===== config.mk =====
export PLATFORM = asap7
export DESIGN_NAME = instruction_fetch
export DESIGN_NICKNAME = d
export VERILOG_FILES = /design/src/rtl/instruction_fetch.sv
export SDC_FILE = /design/constraint.sdc
export NUM_CORES = 1
export LEC_CHECK = 0
export BUFFER_PORTS_ARGS = -buffer_cell BUFx2_ASAP7_75t_R
export CORE_MARGIN = 1.5
export CORE_UTILIZATION = 50
export CORNER = WC
export DETAILED_ROUTE_END_ITERATION = 10
export GPL_TIMING_DRIVEN = 0
export PLACE_DENSITY = 0.85
export SETUP_SLACK_MARGIN = 5.0
export SLEW_MARGIN = 20
export SYNTH_ARGS = -nofsm -noshare
export SYNTH_HDL_FRONTEND = slang
export SYNTH_SLANG_ARGS = --single-unit

===== constraint.sdc =====
# times in ps, capacitances in fF
create_clock -name clk -period 960 [get_ports clk]
set_clock_uncertainty 5 [all_clocks]
set_input_delay 48 -clock clk [delete_from_list [all_inputs] [get_ports clk]]
set_output_delay 48 -clock clk [all_outputs]
set_load 3 [all_outputs]

===== src/rtl/instruction_fetch.sv =====
// Fetch-side reader for a synchronous-read instruction memory.
// Issues word addresses from a byte PC and presents fetched words to decode with valid/ready.
module instruction_fetch #(
  parameter int unsigned       WIDTH1   = 32,
  parameter int unsigned       MEM_SIZE = 1024,
  parameter logic [WIDTH1-1:0] RESET_PC = '0
) (
  input  logic              clk,
  input  logic              reset,
  input  logic              fetch_en,
  output logic [WIDTH1-1:0] imem_addr,
  input  logic [WIDTH1-1:0] imem_rdata,
  output logic              if_valid,
  output logic [WIDTH1-1:0] if_instr,
  output logic [WIDTH1-1:0] if_pc,
  input  logic              id_ready,
  input  logic              redirect_valid,
  input  logic [WIDTH1-1:0] redirect_pc,
  output logic              fetch_err,
  output logic              halted
);

  typedef enum logic [1:0] {StIdle, StRun, StHalt} state_e;

  localparam logic [WIDTH1-1:0] MemWords = WIDTH1'(MEM_SIZE);
  localparam logic [WIDTH1-1:0] PcStep   = WIDTH1'(4);
  localparam logic [WIDTH1-1:0] ResetIdx = {2'b00, RESET_PC[WIDTH1-1:2]};

  function automatic logic [WIDTH1-1:0] word_idx(input logic [WIDTH1-1:0] pc);
    return {2'b00, pc[WIDTH1-1:2]};
  endfunction

  function automatic logic pc_legal(input logic [WIDTH1-1:0] pc);
    return (pc[1:0] == 2'b00) && (word_idx(pc) < MemWords);
  endfunction

  state_e            state_q, state_d;
  logic [WIDTH1-1:0] fetch_pc_q, fetch_pc_d;
  logic [WIDTH1-1:0] resp_pc_q, resp_pc_d;
  logic              resp_valid_q, resp_valid_d;
  logic              fetch_err_q, fetch_err_d;
  logic              halted_q, halted_d;
  logic [WIDTH1-1:0] last_addr_q, last_addr_d;

  logic stall;
  logic redirect_ok;
  logic fetch_ok;

  assign stall       = resp_valid_q && !id_ready;
  assign redirect_ok = pc_legal(redirect_pc);
  assign fetch_ok    = pc_legal(fetch_pc_q);

  assign if_valid  = resp_valid_q && !redirect_valid && (state_q != StHalt);
  assign if_instr  = imem_rdata;
  assign if_pc     = resp_pc_q;
  assign fetch_err = fetch_err_q;
  assign halted    = halted_q;

  // A stall re-reads the presented word so imem_rdata stays stable for decode.
  always_comb begin
    imem_addr = word_idx(fetch_pc_q);
    if (state_q == StHalt) begin
      imem_addr = last_addr_q;
    end else if (redirect_valid) begin
      imem_addr = word_idx(redirect_pc);
    end else if (stall) begin
      imem_addr = word_idx(resp_pc_q);
    end
  end

  always_comb begin
    state_d      = state_q;
    fetch_pc_d   = fetch_pc_q;
    resp_pc_d    = resp_pc_q;
    resp_valid_d = resp_valid_q;
    fetch_err_d  = fetch_err_q;
    last_addr_d  = imem_addr;

    if (state_q != StHalt) begin
      if (redirect_valid) begin
        // The presented word is killed whatever id_ready says.
        if (!redirect_ok) begin
          fetch_err_d  = 1'b1;
          resp_valid_d = 1'b0;
          state_d      = StHalt;
        end else if ((state_q == StRun) && fetch_en) begin
          resp_pc_d    = redirect_pc;
          resp_valid_d = 1'b1;
          fetch_pc_d   = redirect_pc + PcStep;
        end else begin
          fetch_pc_d   = redirect_pc;
          resp_valid_d = 1'b0;
          state_d      = fetch_en ? StRun : StIdle;
        end
      end else if (stall) begin
        state_d = state_q;
      end else if (fetch_en) begin
        if (fetch_ok) begin
          resp_pc_d    = fetch_pc_q;
          resp_valid_d = 1'b1;
          fetch_pc_d   = fetch_pc_q + PcStep;
          state_d      = StRun;
        end else begin
          fetch_err_d  = 1'b1;
          resp_valid_d = 1'b0;
          state_d      = StHalt;
        end
      end else begin
        resp_valid_d = 1'b0;
        state_d      = StIdle;
      end
    end

    halted_d = (state_d == StHalt);
  end

  always_ff @(posedge clk) begin
    if (reset) begin
      state_q      <= StIdle;
      fetch_pc_q   <= RESET_PC;
      resp_pc_q    <= RESET_PC;
      resp_valid_q <= 1'b0;
      fetch_err_q  <= 1'b0;
      halted_q     <= 1'b0;
      last_addr_q  <= ResetIdx;
    end else begin
      state_q      <= state_d;
      fetch_pc_q   <= fetch_pc_d;
      resp_pc_q    <= resp_pc_d;
      resp_valid_q <= resp_valid_d;
      fetch_err_q  <= fetch_err_d;
      halted_q     <= halted_d;
      last_addr_q  <= last_addr_d;
    end
  end

endmodule


Word-level counts from Yosys, hierarchy flattened:

Cells that the tools add are included.
W data, S select, Z words.

* shift operators: 0
* bitwise gates (word level): 0
* $mul: 0
* $lt $le $gt $ge: 2
* add/subtract/negate cells: 2
* divide/modulo/power cells: 0
* reduce and logical (&&, ||, !) cells: 16
* eq/ne operators: 9
* mux-type cells: 34

Operators by type and width (count)
* $mux W32: 13
* $add A32 B3 Y32 const B: 2
* $lt A30 B11 Y1 const B: 2
* $mux W30: 2
* $mux W2: 7
* $mux W1: 12
* $reduce_and A5 Y1: 2
* $ne A2 B2 Y1 const B: 4
* $logic_and A1 B1 Y1: 6
* $reduce_and A6 Y1: 1
* $eq A2 B2 Y1 const B: 2
* $logic_not A2 Y1: 2
* $ne A2 B1 Y1 const B: 2
* $reduce_bool A2 Y1: 2
* $eq A2 B1 Y1 const B: 1
* $logic_not A1 Y1: 2
* $reduce_and A2 Y1: 1

* memories kept: 0
* input bits: 69
* register bits after elaboration: 101
* bits in writable memories: 0
* latch bits: 0
* word-level logic and storage cells: 70
* ROM bits: 0

Depth between registers and ports, before layout:

Gate-level depths: netlist (run 1).

* depth after elaboration: 8
* mapped depth: 8
* gate-level depth less buffers: 5

Worst setup path before layout (run 1):

OpenSTA, ideal clock, no wires.

* kind: reg2reg
* start: reg state_q[0]
* end: reg fetch_pc_q[5]
* setup slack: 479.3 ps
* period minus slack after synthesis: 480.7 ps
* path buffers: 2
* data arrival time: 448.2 ps
* data required time: 927.4 ps
* library setup time: 27.6 ps
* cell stages (with the launch flop): 8
* path through: DFFHQNx1 > INVx1 > OAI22x1 > OR4x1 > BUFx2 > NAND2x1 > AO32x1 > BUFx2

* cells in the longest elaborated chain, start to end: 5
* elaborated cells between the ends (all ways): 7
* classes of those cells: eq/ne (2); mux (3); reduce/logical (2)

RTL lines
* start: declaration: line 37 `state_e state_q, state_d;`
* start signal: assignment: line 119 `state_q <= StIdle;`
* start signal: assignment: line 127 `state_q <= state_d;`
* $eq A2 B1 Y1: line 86 `end else if ((state_q == StRun) && fetch_en) begin`
* $logic_and A1 B1 Y1: line 86
* $mux W32: line 86
* $mux W32: line 82 `if (!redirect_ok) begin`
* $mux W32: line 80 `if (redirect_valid) begin`
* end signal: assignment: line 128 `fetch_pc_q <= fetch_pc_d;`
* end: declaration: line 38 `logic [WIDTH1-1:0] fetch_pc_q, fetch_pc_d;`

Parallel ways exist; a longest one is shown, timed or not. The select of a mux whose other input is x is not followed.
A chain may end at the register's enable or synchronous reset.

Worst setup path after layout (run 1):

* start: reg resp_valid_q
* end: out imem_addr[28]

* cells in the longest elaborated chain, start to end: 4

RTL lines
* start: declaration: line 40 `logic resp_valid_q, resp_valid_d;`
* start signal: assignment: line 130 `resp_valid_q <= resp_valid_d;`
* $logic_and A1 B1 Y1: line 49 `assign stall = resp_valid_q && !id_ready;`
* $mux W30: line 66 `end else if (stall) begin`
* $mux W30: line 64 `end else if (redirect_valid) begin`
* $mux W32: line 62 `if (state_q == StHalt) begin`
* end: declaration: line 11 `output logic [WIDTH1-1:0] imem_addr,`

No other way between the ends.

==> results of run 1 <==
[stage by stage]
step                      total power (W)  hold slack [ps]  utilization (%)  setup WS (ps)  std cells
after floorplan                  0.000168             68.3                -            479        688
after global placement           0.000186             81.5             58.1            407        915
after detailed placement         0.000186             82.2             58.1            406        915
after CTS                        0.000242             9.24             59.8            377        932
after global routing             0.000249             8.14             59.8            362        932
final                            0.000243             8.68             59.8            372        932
[metal layers]
metal  GRT usage (%)  up-vias  routed length [um]
M5              3.43        0                 112
M6                 0        0                   0
M1                 -     2648                   -
M4              3.11      125                 285
M7                 0        -                   0
M2              22.4     3589                 765
M3              18.6      560                 985
[final cells by class]
cell class / instances / area share (%)
Timing Repair Buffer: 132 / 9.49
Sequential cell: 101 / 29.1
Buffer: 93 / 7.12
Multi-Input combinational cell: 442 / 46.4
Clock buffer: 9 / 0.906
Tap cell: 96 / 2.76
Inverter: 52 / 2.33
Clock inverter: 7 / 1.96
[state kept, by name, indices dropped and copies added (netlist names)]
register and count:
fetch_pc_q 32, if_pc 32, last_addr_q 32, state_q 2
fetch_err 1, halted 1, resp_valid_q 1
[worst paths after layout]
kind	endpoint	slack, ps	cells after the start	start
setup / recovery	imem_addr[28]	372	8	resp_valid_q
setup reg to reg	fetch_pc_q[5]	384	7	state_q[0]
hold reg to reg	fetch_pc_q[1]	83	1	fetch_pc_q[1]
hold / removal	fetch_pc_q[17]	9	4	redirect_pc[17]
[layout by cell type, fill, tap and decap left out, drive strengths merged, types with 4 or more instances in the layout]
master	count
OR2	12
NAND3	4
OA211	33
DFFHQN	101
NAND2	42
AND5	7
AO32	5
CKINVDC	5
BUF	234
OR3	13
AND3	34
AO221	6
INV	54
AOI211	15
OA21	38
AO21	55
AOI221	5
AOI21	35
OAI21	10
OR4	13
AND2	36
AND4	16
NOR2	42
XNOR2	4
XOR2	4
[power by group]
group / switching [W] / internal [W]
Sequential: 0.00000387 / 0.000105
Combinational: 0.0000389 / 0.0000329
Clock: 0.0000410 / 0.0000194
Total: 0.0000838 / 0.000158
[logic make-up (layout without fill, tap and decap cells)]
logic type,Yosys count,count (layout)
AOI/OAI and AO/OA,209,209
DFF,101,101
buffers and inverters,145,293
and+or+nand+nor,225,225
xor gates and xnor gates,8,8
[critical path, stage by stage, from the launching register on]
cell and delay [ps]:
DFFHQNx1 84, BUFx2 47, NOR2x1 28, BUFx2 53
BUFx2 58, AO21x1 41, OA211x2 52, AOI21x1 25
BUFx2 42
==> flow_summary.ini, run 1 <==
[floorplanning]
rows = 48
die_height_um = 16.1
fp.dieW_um = 16.1
dieArea_um2 = 260
start_util_pct = 50.8
pin_count = 168
core-area_um2 = 169

[synthesis]
synth_cell_type_count = 44
seq_area_frac_synth_pct = 34.2
netlist_area_um2 = 86.0
synth_top_flop_cell = DFFHQNx1
synth-seq-cells = 101
netlist.area_leader.share_pct = 34.2
yosysWarnings = 1
yosys.area_share.xor_xnor_pct = 1.49
synth_most_common_cell = DFFHQNx1
yosys.area_share.simple_pct = 25.2
synthTopCellsByCount = DFFHQNx1, BUFx2, AO21x1
synth_nets = 757
async_flop_share_pct = 0
syn_area_per_cell_um2 = 0.125
syn_inst = 688
synth-compound-area-share_pct = 27.9
synth_comb_area_leader = compound AO/OA/AOI/OAI gates
synthTopCellsByArea = DFFHQNx1, BUFx2, AO21x1, AOI21x1, OA21x2
synth-adder-area-share_pct = 0
yosys.area.top_type = DFFHQNx1

[finish]
layout-drive-gt1-share_pct = 46.7
fin_area_um2 = 101
nNetsFinal = 900
seq_area_um2 = 29.5
areaGrowthSynthToFinish_pct = 17.8
diodes = 0
fillers = 896
multi_input_area_um2 = 47.0

[global_route]
first_global_vias = 6209
grt_pass1_wl_um = 3290
grt_overflow = 0
grt_start_max_net_pins = 22
grt_usage_pct = 9.75

[cts]
clk_path_buf_depth = 2
cts_tree = built
insertion_delay_ps = 104
cts.sinks = 101
cts_resized = 0
post-cts-setup-buffer-count = 0
hold_buffers = 1
clk_pin_slew_ps = 53
root_buffer = BUFx4
cts_buffers = 9
h-tree-depth = 3

[placed_design]
place_area_um2 = 98.4
hpwl_um = 1740
port_buffers = 131
place_congestion = 0.586

[drt]
routed_wl_um = 2150
viasPerCell = 7.43
first_pass_iters = 6
wl_per_cell_um = 2.30
drc = 0
drtIter0Drc = 202
vias = 6922
ant_nets = 0

[timing]
period_share_pct = 61.2
clock.fmax_mhz = 1700
setup_viol = 0
rsz0062_at_grt = no
hold_violations = 0
tightest_slew_ps = 138
final.setup.tns_ps = 0
finalMaxSlewViolations = 0
finalCriticalPeriod_ps = 588
relSlewSlack_pct = 56.9

[setup_path]
required_ps = 907
critPathKind = flop to primary output
cp_max_fo = 10
end_kind = primary output
worstPathArrival_ps = 535
crit_path_start_kind = flop

[power_and_ir_drop]
cellLeakagePower_nw = 1240
ir_worst_vdd_mv = 0.848
power-per-cell-area_nw_per_um2 = 2390

[outcome]
status = finished clean

[run]
cap_violations = 0

[hold_path]
hold_class = input pin to flop
Power figures use the tool's default switching activity.
==> run 2, diff against run 1 <==
--- a/config.mk
+++ b/config.mk
@@ -11,7 +11,7 @@
 export CORNER = WC
 export DETAILED_ROUTE_END_ITERATION = 10
 export GPL_TIMING_DRIVEN = 0
-export PLACE_DENSITY = 0.85
+export PLACE_DENSITY = 0.88
 export SETUP_SLACK_MARGIN = 5.0
 export SLEW_MARGIN = 20
 export SYNTH_ARGS = -nofsm -noshare
==> constraint.sdc (replaced) <==
# times in ps, capacitances in fF
create_clock -name clk -period 515 [get_ports clk]
set_clock_uncertainty 5 [all_clocks]
set_input_delay 25.75 -clock clk [delete_from_list [all_inputs] [get_ports clk]]
set_output_delay 25.75 -clock clk [all_outputs]
set_load 3 [all_outputs]
==> flow_summary.ini, run 2 (synthesis results as in run 1) <==
[cts]
cts_tree = built
h-tree-depth = 3
clk_pin_slew_ps = 48
cts_buffers = 9
clk_path_buf_depth = 2
insertion_delay_ps = 101
root_buffer = BUFx4
cts.sinks = 101

[setup_path]
end_kind = flop
max_stage_delay_ps = 91
reg2reg_slack_ps = 10
worst_path_max_delay_cell = DFFHQNx1
crit_buf_inv = 3
critPathKind = flop to flop
cpLargestDelayFamily = compound AO/OA/AOI/OAI gates
worstPathArrival_ps = 578
crit_chain = BUFx6f > OA21x2 > OAI22x1 > OR4x1 > BUFx2 > BUFx2 > AOI211x1 > AOI211x1
r2r_cells = 8
r2r_start = resp_valid_q
crit_path_start_kind = flop
required_ps = 588
cp_max_fo = 10
r2r-end = if_pc[2]

[global_route]
first_global_vias = 6401
grt_usage_pct = 10.0
grt_overflow = 0
grt_pass1_wl_um = 3380
grt_start_max_net_pins = 19

[finish]
final_common_cell = BUFx2
layout_common_cells = BUFx2, DFFHQNx1, AO21x1
fillers = 850
nNetsFinal = 915
diodes = 0
stdcell_count = 947
areaGrowthSynthToFinish_pct = 20.0
layout-drive-gt1-share_pct = 48.1

[timing]
rsz0062_at_grt = yes
finalCriticalPeriod_ps = 505
period_share_pct = 98.1
tightest_slew_ps = 137
final.setup.tns_ps = 0
setup_viol = 0
hold_violations = 0
relSlewSlack_pct = 57.3
clock.fmax_mhz = 1980
finalMaxSlewViolations = 0

[drt]
wl_per_cell_um = 2.36
first_pass_iters = 4
viasPerCell = 7.65
ant_nets = 0
vias = 7249
drtIter0Drc = 212
drc = 0
routed_wl_um = 2240

[outcome]
status = finished clean

[floorplanning]
dieArea_um2 = 260
rows = 48
fp.dieW_um = 16.1
start_util_pct = 50.8
die_height_um = 16.1
pin_count = 168
core-area_um2 = 169

[placed_design]
place_inst = 915
port_buffers = 131
hpwl_um = 1760
place_congestion = 0.608

[hold_path]
hold_depth = 5
hold_class = input pin to flop
min_from = redirect_pc[31]
hold_end = last_addr_q[29]

[power_and_ir_drop]
cellLeakagePower_nw = 1310
ir_worst_vdd_mv = 1.77
power-per-cell-area_nw_per_um2 = 4580

[run]
cap_violations = 0
run 2: cell count changes in the layout (fill, tap and decap cells not counted), moves of 2 or more:
cell / delta
BUFx10: +2
BUFx6f: +6
BUFx2: -19
BUFx4f: +2
BUFx3: +26
run 2: routing by layer:
layer / vias up / GRT usage [%] / wire, um
M1: 2678 / - / -
M2: 3721 / 22.5 / 743
M3: 696 / 19.6 / 1040
M4: 150 / 2.88 / 320
M5: 4 / 3.85 / 132
M6: 0 / 0 / 0
M7: - / 0 / 0
run 2: layout make-up:
type / count / area, um^2 / area share (%)
Buffer: 93 / 7.74 / 7.50
Clock buffer: 12 / 1.76 / 1.71
Clock inverter: 4 / 0.889 / 0.861
Inverter: 52 / 2.38 / 2.30
Multi-Input combinational cell: 442 / 47.1 / 45.6
Sequential cell: 101 / 29.5 / 28.5
Tap cell: 96 / 2.80 / 2.71
Timing Repair Buffer: 147 / 11.1 / 10.7
run 2: repair_timing:
| action | in CTS | in global routing |
|---|---|---|
| endpoints found under the setup margin | 53 | 71 |
| hold buffers | 4 | 3 |
| cloned | 0 | 0 |
| gates resized for setup | 18 | 26 |
| pin swaps | 0 | 1 |
| hold endpoints to repair | 3 | 2 |
| setup buffers | 6 | 3 |
run 2: report_power, final:
| part | leakage, nW | internal (W) | switching (W) |
|---|---|---|---|
| clock | 42.3 | 0.0000582 | 0.0000688 |
| combinational | 1000 | 0.0000668 | 0.0000744 |
| sequential | 265 | 0.000196 | 0.00000706 |
| total | 1310 | 0.000321 | 0.000150 |
run 2: stage by stage:
step	setup WS [ps]	hold slack [ps]	power [W]	util [%]	instance area, um^2
after floorplan	34.3	46.0	0.000312	-	86.0
final	10.0	5.30	0.000473	61.0	103
after global placement	-40.4	80.8	0.000345	58.1	98.4
after global routing	-2.37	0.752	0.000484	61.0	103
after CTS	5.57	0.116	0.000467	60.3	102
after detailed placement	-43.4	79.2	0.000346	58.1	98.4
run 2: tightest hold or removal path, cell delays in order:
cell and delay [ps]:
BUFx2 25, NAND2x1 12, OA211x2 33, AOI21x1 13, AND2x2 28
run 2: how the worst max path moves through the flow:
stage                      start        endpoint  slack [ps]  depth (start not counted)
floorplan             state_q[0]   fetch_pc_q[5]          34                          7
global placement      state_q[0]  fetch_pc_q[10]         -40                          7
detailed placement    state_q[0]   fetch_pc_q[7]         -43                          7
CTS                   state_q[1]   imem_addr[27]           6                          8
global route        resp_valid_q        if_pc[2]          -2                          8
finish              resp_valid_q        if_pc[2]          10                          8
==> run 3, diff against run 2 <==
--- a/config.mk
+++ b/config.mk
@@ -9,10 +9,11 @@
 export CORE_MARGIN = 1.5
 export CORE_UTILIZATION = 50
 export CORNER = WC
+export CTS_BUF_LIST = BUFx16f_ASAP7_75t_R
 export DETAILED_ROUTE_END_ITERATION = 10
 export GPL_TIMING_DRIVEN = 0
 export PLACE_DENSITY = 0.88
-export SETUP_SLACK_MARGIN = 5.0
+export SETUP_SLACK_MARGIN = 30.0
 export SLEW_MARGIN = 20
 export SYNTH_ARGS = -nofsm -noshare
 export SYNTH_HDL_FRONTEND = slang
==> flow_summary.ini, run 3 (synthesis results as in run 1) <==
[outcome]
status = finished clean

[floorplanning]
die_height_um = 16.1
core-area_um2 = 169
rows = 48
fp.dieW_um = 16.1
start_util_pct = 50.8
pin_count = 168
dieArea_um2 = 260

[setup_path]
r2r_cells = 8
crit_end = fetch_pc_q[26]
end_kind = flop
critPathKind = flop to flop
crit_start = fetch_pc_q[13]
required_ps = 568
worstPathArrival_ps = 529
r2r_start = fetch_pc_q[13]
crit_path_start_kind = flop
cp_max_fo = 10
r2r-end = fetch_pc_q[26]
reg2reg_slack_ps = 39

[timing]
rsz0062_at_grt = yes
tightest_slew_ps = 128
period_share_pct = 92.5
relSlewSlack_pct = 59.9
finalCriticalPeriod_ps = 476
fin_hold_ws_ps = 7.42
setup_viol = 0
fin_ws_ps = 38.8
clock.fmax_mhz = 2100
hold_violations = 0
final.setup.tns_ps = 0
finalMaxSlewViolations = 0

[finish]
areaGrowthSynthToFinish_pct = 21.1
post-route-util_pct = 61.5
layout-drive-gt1-share_pct = 47.8
nNetsFinal = 913
diodes = 0
final_common_cell = BUFx2
layout_common_cells = BUFx2, DFFHQNx1, AO21x1
seq_area_um2 = 29.5
multi_input_area_um2 = 47.1
fillers = 833

[cts]
h-tree-depth = 3
cts_buffers = 9
cts.sinks = 101
root_buffer = BUFx16f
cts_tree = built
insertion_delay_ps = 68
clk_path_buf_depth = 2
clk_pin_slew_ps = 20

[global_route]
grt_start_max_net_pins = 19
grt_pass1_wl_um = 3400
grt_overflow = 0
first_global_vias = 6336
grt_usage_pct = 10.1

[power_and_ir_drop]
power_w = 0.000535
ir_worst_vdd_mv = 2.50
cellLeakagePower_nw = 1330
power-per-cell-area_nw_per_um2 = 5140

[placed_design]
hpwl_um = 1760
port_buffers = 131
dp_slack_ps = -43.4
place_congestion = 0.608

[hold_path]
hold_class = input pin to flop

[drt]
first_pass_iters = 4
vias = 7116
viasPerCell = 7.53
routed_wl_um = 2260
drtIter0Drc = 189
ant_nets = 0
drc = 0
wl_per_cell_um = 2.39

[run]
cap_violations = 0
[run 3: cell count changes in the layout (fill, tap and decap cells not counted), sizes merged]
cell,previous run,this run
BUF,252,248
INV,54,56
[run 3: power by group]
group,internal [W],leakage [nW],switching [W]
registers,0.000199,265,0.00000674
logic,0.0000644,980,0.0000746
clock network,0.000110,81.2,0.0000790
total,0.000373,1330,0.000160
[run 3: layout make-up]
cell class              count  area share [%]
clock buffers              10            3.08
well taps                  96            2.69
clock inverters             6           0.966
inverters                  52            2.28
repair buffers            145            10.3
flip-flops and latches    101            28.3
multi-input cells         442            45.2
plain buffers              93            7.25
[run 3: how the worst min path moves through the flow]
stage	from	to	slack (ps)	depth (start not counted)
final	redirect_pc[17]	fetch_pc_q[17]	7	3
after global routing	redirect_pc[17]	fetch_pc_q[17]	9	3
after CTS	redirect_pc[17]	fetch_pc_q[17]	6	3
after detailed placement	redirect_pc[17]	fetch_pc_q[17]	79	3
after global placement	redirect_pc[17]	fetch_pc_q[17]	81	3
after floorplan	redirect_pc[17]	fetch_pc_q[17]	46	2
[run 3: what timing repair did]
item,CTS,global route
gates resized for setup,8,17
pin swaps,1,1
hold buffers,0,0
setup endpoints to repair,74,47
cloned,0,0
setup buffers,4,10
[run 3: metal layers]
layer  global-route usage (%)  vias up  routed length (um)
M1                          -     2674                   -
M2                       22.8     3694                 760
M3                       19.9      622                1080
M4                       2.73      124                 304
M5                       3.37        2                 113
M6                          0        0                   0
M7                          0        -                   0
[run 3: metrics by stage]
stage,area [um^2],instances
after floorplan,86.0,688
after global placement,98.4,915
after detailed placement,98.4,915
after CTS,103,935
after global routing,104,945
final,104,945
[run 3: worst max-delay path: stages, from the launching register on]
cell and delay, ps:
DFFHQNx1 72, BUFx2 47, AND4x1 53, NAND2x1 19, OR4x1 90, BUFx4f 57, NAND3x2 43, BUFx10 57
NOR2x2 18
